`src/rtl/izh_neuron_array.sv`:
```
// Time-multiplexed array of Izhikevich neurons sharing one fixed-point Euler
// datapath; spikes leave as indexed events over a valid/ready handshake.
module izh_neuron_array #(
  parameter int N_NEURONS = 4,
  parameter int V_WIDTH   = 16,
  parameter int FRAC      = 7,
  parameter int DT_SHIFT  = 4,
  localparam int IDX_W    = (N_NEURONS > 1) ? $clog2(N_NEURONS) : 1
) (
  input  logic             clk,
  input  logic             reset,
  input  logic             enable,
  input  logic             cfg_we,
  input  logic [IDX_W-1:0] cfg_addr,
  input  logic [2:0]       cfg_sel,
  input  logic [7:0]       cfg_data,
  input  logic             step_start,
  output logic             busy,
  output logic             step_done,
  output logic             spike_valid,
  output logic [IDX_W-1:0] spike_idx,
  input  logic             spike_ready,
  input  logic [IDX_W-1:0] mon_sel,
  output logic [7:0]       membrane_out
);

  localparam int W2 = 2 * V_WIDTH + 4;
  localparam logic signed [W2-1:0] SAT_MAX = {{(W2 - V_WIDTH + 1){1'b0}}, {(V_WIDTH - 1){1'b1}}};
  localparam logic signed [W2-1:0] SAT_MIN = ~SAT_MAX;
  localparam logic signed [W2-1:0] K5      = W2'(5);
  localparam logic signed [W2-1:0] K140S   = W2'(140 * (2 ** FRAC));
  localparam logic signed [V_WIDTH-1:0] V_PEAK = V_WIDTH'(30 * (2 ** FRAC));
  localparam logic signed [V_WIDTH-1:0] V_REST = V_WIDTH'(-70 * (2 ** FRAC));
  localparam logic signed [V_WIDTH+1:0] MEM_OFS = (V_WIDTH + 2)'(70);
  localparam logic signed [V_WIDTH+1:0] MEM_MAX = (V_WIDTH + 2)'(255);
  localparam logic [IDX_W:0]   N_L      = (IDX_W + 1)'(N_NEURONS);
  localparam logic [IDX_W-1:0] LAST_IDX = IDX_W'(N_NEURONS - 1);

  typedef enum logic [2:0] {
    S_IDLE, S_LOAD, S_CALC, S_WB, S_EMIT, S_DONE
  } state_t;

  state_t state, state_nx;

  logic signed [V_WIDTH-1:0] v_mem [N_NEURONS];
  logic signed [V_WIDTH-1:0] u_mem [N_NEURONS];
  logic [7:0]                a_mem [N_NEURONS];
  logic [7:0]                b_mem [N_NEURONS];
  logic signed [7:0]         c_mem [N_NEURONS];
  logic [7:0]                d_mem [N_NEURONS];
  logic [7:0]                stim_mem [N_NEURONS];

  logic [IDX_W-1:0]          idx;
  logic signed [V_WIDTH-1:0] v_r, u_r, v_nx_r, u_nx_r;
  logic [7:0]                a_r, b_r, d_r, stim_r;
  logic signed [7:0]         c_r;

  logic signed [W2-1:0]      v_s, u_s, a_s, b_s, d_s, stim_s;
  logic signed [W2-1:0]      dv_full, bv_term, du_full;
  logic signed [V_WIDTH-1:0] dv_sat, du_sat, v_nx, u_nx, v_spk, u_spk;
  logic                      spike, last;

  logic signed [V_WIDTH-1:0] v_mon;
  logic signed [V_WIDTH+1:0] mon_ext, mem_lvl;

  function automatic logic signed [V_WIDTH-1:0] sat(input logic signed [W2-1:0] x);
    if (x > SAT_MAX)      return SAT_MAX[V_WIDTH-1:0];
    else if (x < SAT_MIN) return SAT_MIN[V_WIDTH-1:0];
    else                  return x[V_WIDTH-1:0];
  endfunction

  // Shared Euler datapath, evaluated on the operands latched in LOAD.
  always_comb begin
    v_s     = W2'(v_r);
    u_s     = W2'(u_r);
    a_s     = W2'($signed({1'b0, a_r}));
    b_s     = W2'($signed({1'b0, b_r}));
    d_s     = W2'($signed({1'b0, d_r}));
    stim_s  = W2'($signed({1'b0, stim_r}));
    dv_full = ((K5 * v_s * v_s) >>> (FRAC + 7)) + K5 * v_s + K140S + (stim_s <<< FRAC) - u_s;
    dv_sat  = sat(dv_full);
    bv_term = (b_s * v_s) >>> 8;
    du_full = (a_s * (bv_term - u_s)) >>> 8;
    du_sat  = sat(du_full);
    v_nx    = sat(v_s + (W2'(dv_sat) >>> DT_SHIFT));
    u_nx    = sat(u_s + (W2'(du_sat) >>> DT_SHIFT));
    spike   = (v_nx_r >= V_PEAK);
    v_spk   = V_WIDTH'(c_r) <<< FRAC;
    u_spk   = sat(W2'(u_nx_r) + (d_s <<< FRAC));
    last    = (idx == LAST_IDX);
  end

  always_ff @(posedge clk) begin
    if (reset) state <= S_IDLE;
    else if (enable) state <= state_nx;
  end

  always_comb begin
    state_nx = state;
    case (state)
      S_IDLE: if (step_start) state_nx = S_LOAD;
      S_LOAD: state_nx = S_CALC;
      S_CALC: state_nx = S_WB;
      S_WB: begin
        if (spike)     state_nx = S_EMIT;
        else if (last) state_nx = S_DONE;
        else           state_nx = S_LOAD;
      end
      S_EMIT: if (spike_ready) state_nx = last ? S_DONE : S_LOAD;
      S_DONE: state_nx = S_IDLE;
      default: state_nx = S_IDLE;
    endcase
  end

  always_comb begin
    busy        = (state != S_IDLE);
    step_done   = (state == S_DONE);
    spike_valid = (state == S_EMIT);
    spike_idx   = spike_valid ? idx : '0;
  end

  // Configuration is only writable between steps, so a step never sees a
  // half-updated parameter set.
  always_ff @(posedge clk) begin
    if (reset) begin
      for (int i = 0; i < N_NEURONS; i++) begin
        v_mem[i]    <= V_REST;
        u_mem[i]    <= '0;
        a_mem[i]    <= 8'd5;
        b_mem[i]    <= 8'd51;
        c_mem[i]    <= -8'sd65;
        d_mem[i]    <= 8'd8;
        stim_mem[i] <= '0;
      end
      idx    <= '0;
      v_r    <= '0;
      u_r    <= '0;
      a_r    <= '0;
      b_r    <= '0;
      c_r    <= '0;
      d_r    <= '0;
      stim_r <= '0;
      v_nx_r <= '0;
      u_nx_r <= '0;
    end else if (enable) begin
      case (state)
        S_IDLE: begin
          if (cfg_we && ({1'b0, cfg_addr} < N_L)) begin
            case (cfg_sel)
              3'd0: a_mem[cfg_addr]    <= cfg_data;
              3'd1: b_mem[cfg_addr]    <= cfg_data;
              3'd2: c_mem[cfg_addr]    <= $signed(cfg_data);
              3'd3: d_mem[cfg_addr]    <= cfg_data;
              3'd4: stim_mem[cfg_addr] <= cfg_data;
              default: ;
            endcase
          end
          if (step_start) idx <= '0;
        end
        S_LOAD: begin
          v_r    <= v_mem[idx];
          u_r    <= u_mem[idx];
          a_r    <= a_mem[idx];
          b_r    <= b_mem[idx];
          c_r    <= c_mem[idx];
          d_r    <= d_mem[idx];
          stim_r <= stim_mem[idx];
        end
        S_CALC: begin
          v_nx_r <= v_nx;
          u_nx_r <= u_nx;
        end
        S_WB: begin
          v_mem[idx] <= spike ? v_spk : v_nx_r;
          u_mem[idx] <= spike ? u_spk : u_nx_r;
          if (!spike && !last) idx <= idx + 1'b1;
        end
        S_EMIT: if (spike_ready && !last) idx <= idx + 1'b1;
        default: ;
      endcase
    end
  end

  always_comb begin
    v_mon = V_REST;
    if ({1'b0, mon_sel} < N_L) v_mon = v_mem[mon_sel];
    mon_ext = (V_WIDTH + 2)'(v_mon >>> FRAC);
    mem_lvl = (mon_ext + MEM_OFS) <<< 1;
    if (mem_lvl[V_WIDTH+1])      membrane_out = 8'd0;
    else if (mem_lvl > MEM_MAX)  membrane_out = 8'd255;
    else                         membrane_out = mem_lvl[7:0];
  end

endmodule

```
`config.mk`:
```
export PLATFORM = asap7
export DESIGN_NAME = izh_neuron_array
export DESIGN_NICKNAME = d
export VERILOG_FILES = /design/src/rtl/izh_neuron_array.sv
export SDC_FILE = /design/constraint.sdc
export NUM_CORES = 2
export LEC_CHECK = 0
export BUFFER_PORTS_ARGS = -buffer_cell BUFx4_ASAP7_75t_R
export CAP_MARGIN = 5
export CORE_ASPECT_RATIO = 1.5
export CORE_MARGIN = 2
export CORE_UTILIZATION = 60
export CORNER = TC
export DETAILED_ROUTE_END_ITERATION = 7
export PLACE_DENSITY_LB_ADDON = 0.08
export SLEW_MARGIN = 20
export SYNTH_ARGS = -nofsm -noshare
export SYNTH_HDL_FRONTEND = slang
export SYNTH_SLANG_ARGS = --single-unit
```
`constraint.sdc`:
```
# times in ps, capacitances in fF
create_clock -name clk -period 3900 [get_ports clk]
set_input_delay 195 -clock clk [delete_from_list [all_inputs] [get_ports clk]]
set_output_delay 195 -clock clk [all_outputs]
set_load 10 [all_outputs]
```
==> impl_metrics.py <==
metrics = {
    "floorplanning": {
        "dieHeight_um": 45.2,
        "floorplan_die_width_um": 31.5,
        "placeableCoreArea_um2": 1120,
        "initial_utilization": 0.608,
        "die_area_um2": 1420,
        "floorplan.io_pins": 34,
        "floorplan.rows": 151,
    },
    "detailed_routing": {
        "vias": 48500,
        "drtAntennaViolNets": 0,
        "drt-initial-drc-count": 1136,
        "detailed_route_wl_um": 16000,
        "first_pass_iters": 7,
        "detail_route.drc_violations": 0,
        "viasPerCell": 8.02,
        "average_wire_per_standard_cell_um": 2.65,
    },
    "placement": {
        "portBuffers": 33,
        "routabilityCongestion": 0.611,
        "placed_cell_area_um2": 671,
        "place_hpwl_um": 12000,
    },
    "clock_network": {
        "htreeDepth": 1,
        "root_buffer": "BUFx8_ASAP7_75t_R",
        "cts_inserted_buffers": 19,
        "numClockSinks": 397,
        "clk_latency_ps": 95,
        "post_cts_resized": 0,
        "cts_clock_pin_slew_for_the_worst_setup_and_hold_paths_ps": 19,
        "clk_path_buf_depth": 3,
        "cts_tree": "done",
        "post_cts_setup_repair_bufs": 0,
        "cts-hold-fix-buffers": 0,
    },
    "final_layout": {
        "flow.area_growth_from_synthesis_pct": 0.150,
        "postLayoutCoreUtil": 0.609,
        "mostFrequentLayoutCells": "INVx1_ASAP7_75t_R, FAx1_ASAP7_75t_R, NOR2x1_ASAP7_75t_R, DFFHQNx1_ASAP7_75t_R, OR3x1_ASAP7_75t_R",
        "antenna_cells_inserted": 0,
        "finish.net_count": 6172,
        "layout-drive-gt1-share": 0.302,
        "leading_cell_type_in_the_layout_fill_and_taps_excluded": "INVx1_ASAP7_75t_R",
        "design_area_um2": 680,
    },
    "logic_synthesis": {
        "synth_comb_area_leader": "simple AND/OR/NAND/NOR gates",
        "netlist_instances": 5902,
        "synth_compound_gate_area_share": 0.204,
        "avgSynthCellArea_um2": 0.115,
        "synthDominantCellAreaShare": 0.171,
        "synthFlopType": "DFFHQNx1_ASAP7_75t_R",
        "postSynthRegisterBits": 397,
        "yosysWarnings": 1,
        "netlist_top_cells_area": "DFFHQNx1_ASAP7_75t_R, FAx1_ASAP7_75t_R, INVx1_ASAP7_75t_R, XNOR2x2_ASAP7_75t_R, NOR2x1_ASAP7_75t_R",
        "post_synthesis_share_of_cell_area_spent_on_and_or_nand_and_nor_gates": 0.240,
        "syn_area_um2": 679,
        "post_synth_xor_area_fraction": 0.0982,
        "synth_fa_ha_area_frac": 0.178,
        "synthDominantAreaCellType": "DFFHQNx1_ASAP7_75t_R",
        "synth_cell_types": 49,
        "synth_seq_area_share": 0.171,
        "synth_fp_nets": 6421,
        "synth-async-reset-ratio": 0,
    },
    "critical_path": {
        "reg2reg_to": "v_nx_r[14]",
        "path_depth_of_the_worst_reg2reg_path": 63,
        "slowest_stage": "DFFHQNx2_ASAP7_75t_R",
        "crit_fanout": 45,
        "rrSetupSlack_ps": 1382,
        "worst_path_class_setup": "reg2reg",
        "max_incr_delay_on_cp_ps": 153,
        "top_cell_family_by_delay_on_the_critical_path": "adder cells",
        "cp_num_cells": 63,
        "worst_path_most_repeated_cell": "FAx1_ASAP7_75t_R",
        "cp.buffers_inverters": 7,
        "rr_startpoint": "v_r[3]",
        "crit_arrival_ps": 2594,
        "startpoint_type": "flip-flop",
        "crit_path_start": "v_r[3]",
        "worstSetupEndpoint": "v_nx_r[14]",
        "crit_path_end_kind": "flip-flop",
        "critical_path_required_ps": 3975,
    },
    "sta": {
        "final.hold.worst_slack_ps": 52.1,
        "slew_hr": 0.178,
        "rsz0062_at_grt": "false",
        "drv_slew": 0,
        "finalSetupViolations": 0,
        "finalSetupTns_ps": 0,
        "max_slew.worst_pin.slew_ps": 263,
        "layout_min_cycle_time_ps": 2518,
        "clock-skew-final_ps": 12.2,
        "timing.final.crit_share": 0.646,
        "max_clock_freq_mhz": 397,
        "final_hold_viols": 0,
    },
    "grt": {
        "m4_capacity_usage_during_global_routing": 0.0116,
        "grt_busiest_layer": "M3",
        "grt_first_pass_wirelength_um": 24400,
        "grt_start_max_net_pins": 111,
        "use_m2": 0.281,
        "grt_use_total": 0.132,
        "globalRoutem3Util": 0.317,
        "global_route.overflow_total": 0,
        "via_count_of_the_first_global_routing_pass": 44600,
    },
    "hold_path": {
        "holdCritPathClass": "reg2reg",
    },
    "status": {
        "result_of_the_run": "finished clean",
    },
    "flow_run": {
        "cap_viol_max_count": 0,
    },
    "power": {
        "cellPowerDensity_nw_per_um2": 1100,
        "worst_ir_drop_vdd_uv": 736,
        "post-layout-total-power_uw": 745,
        "cell_leakage_power_nw": 664,
    },
}
report_power, final:
group          total [mW]  switching, mW  leakage, nW  internal [mW]
clock              0.0810         0.0422         11.7         0.0388
combinational       0.531          0.294          565          0.237
sequential          0.133        0.00788         87.5          0.125
routing by layer:
layer,up-vias,wire (µm)
M2,28200,5270
M4,214,1260
M5,0,393
M6,0,0
M1,17400,-
M3,2635,9110
M7,-,0
per-stage QoR:
| stage | cells | setup slack (ps) |
|---|---|---|
| 3_3_place_gp | 6006 | 1435 |
| 3_5_place_dp | 6007 | 1415 |
| 6_report | 6043 | 1382 |
| 5_1_grt | 6043 | 1302 |
| 2_1_floorplan | 5902 | 1603 |
| 4_1_cts | 6040 | 1398 |
logic make-up after synthesis:
logic type,after synthesis
AO/OA/AOI/OAI,1183
XOR/XNOR,415
adder cells (fa/ha/maj),643
buffers and inverters,1441
flip-flops,397
AND/OR/NAND/NOR,1823
worst min-delay path by stage:
stage                           start          end  slack (ps)  cells past startpoint
after detailed placement  u_mem[3][7]  u_mem[3][7]          53                      1
final                     v_mem[3][5]  v_mem[3][5]          52                      1
after global routing      u_mem[3][5]  u_mem[3][5]          54                      1
after floorplan           v_mem[3][0]  v_mem[3][0]          51                      1
after global placement    v_mem[3][1]  v_mem[3][1]          52                      1
after CTS                 v_mem[3][5]  v_mem[3][5]          52                      1
state kept, by name, indices dropped and copies added (netlist names), 32 cells and up:
| name | count |
|---|---|
| stim_mem | 32 |
| a_mem | 32 |
| b_mem | 32 |
| c_mem | 32 |
| d_mem | 32 |
| u_mem | 64 |
| v_mem | 64 |
area by class of cell:
type,count,area [µm²]
clock buffer,28,7.07
tap,378,11.0
timing repair buffer,81,8.08
sequential,397,116
inverter,1090,47.7
clock inverter,5,0.802
multi-input combinational,4064,489
fill,6433,437
synth_stat cells (156+ instances only):
master,instances
OA21x2_ASAP7_75t_R,156
XNOR2x2_ASAP7_75t_R,278
AND2x2_ASAP7_75t_R,205
AO21x1_ASAP7_75t_R,243
OA211x2_ASAP7_75t_R,325
INVx1_ASAP7_75t_R,1089
OR3x1_ASAP7_75t_R,333
OR2x2_ASAP7_75t_R,262
NOR2x1_ASAP7_75t_R,468
DFFHQNx1_ASAP7_75t_R,397
BUFx2_ASAP7_75t_R,333
NAND2x1_ASAP7_75t_R,323
FAx1_ASAP7_75t_R,498
(Power assumes the default switching activity.)
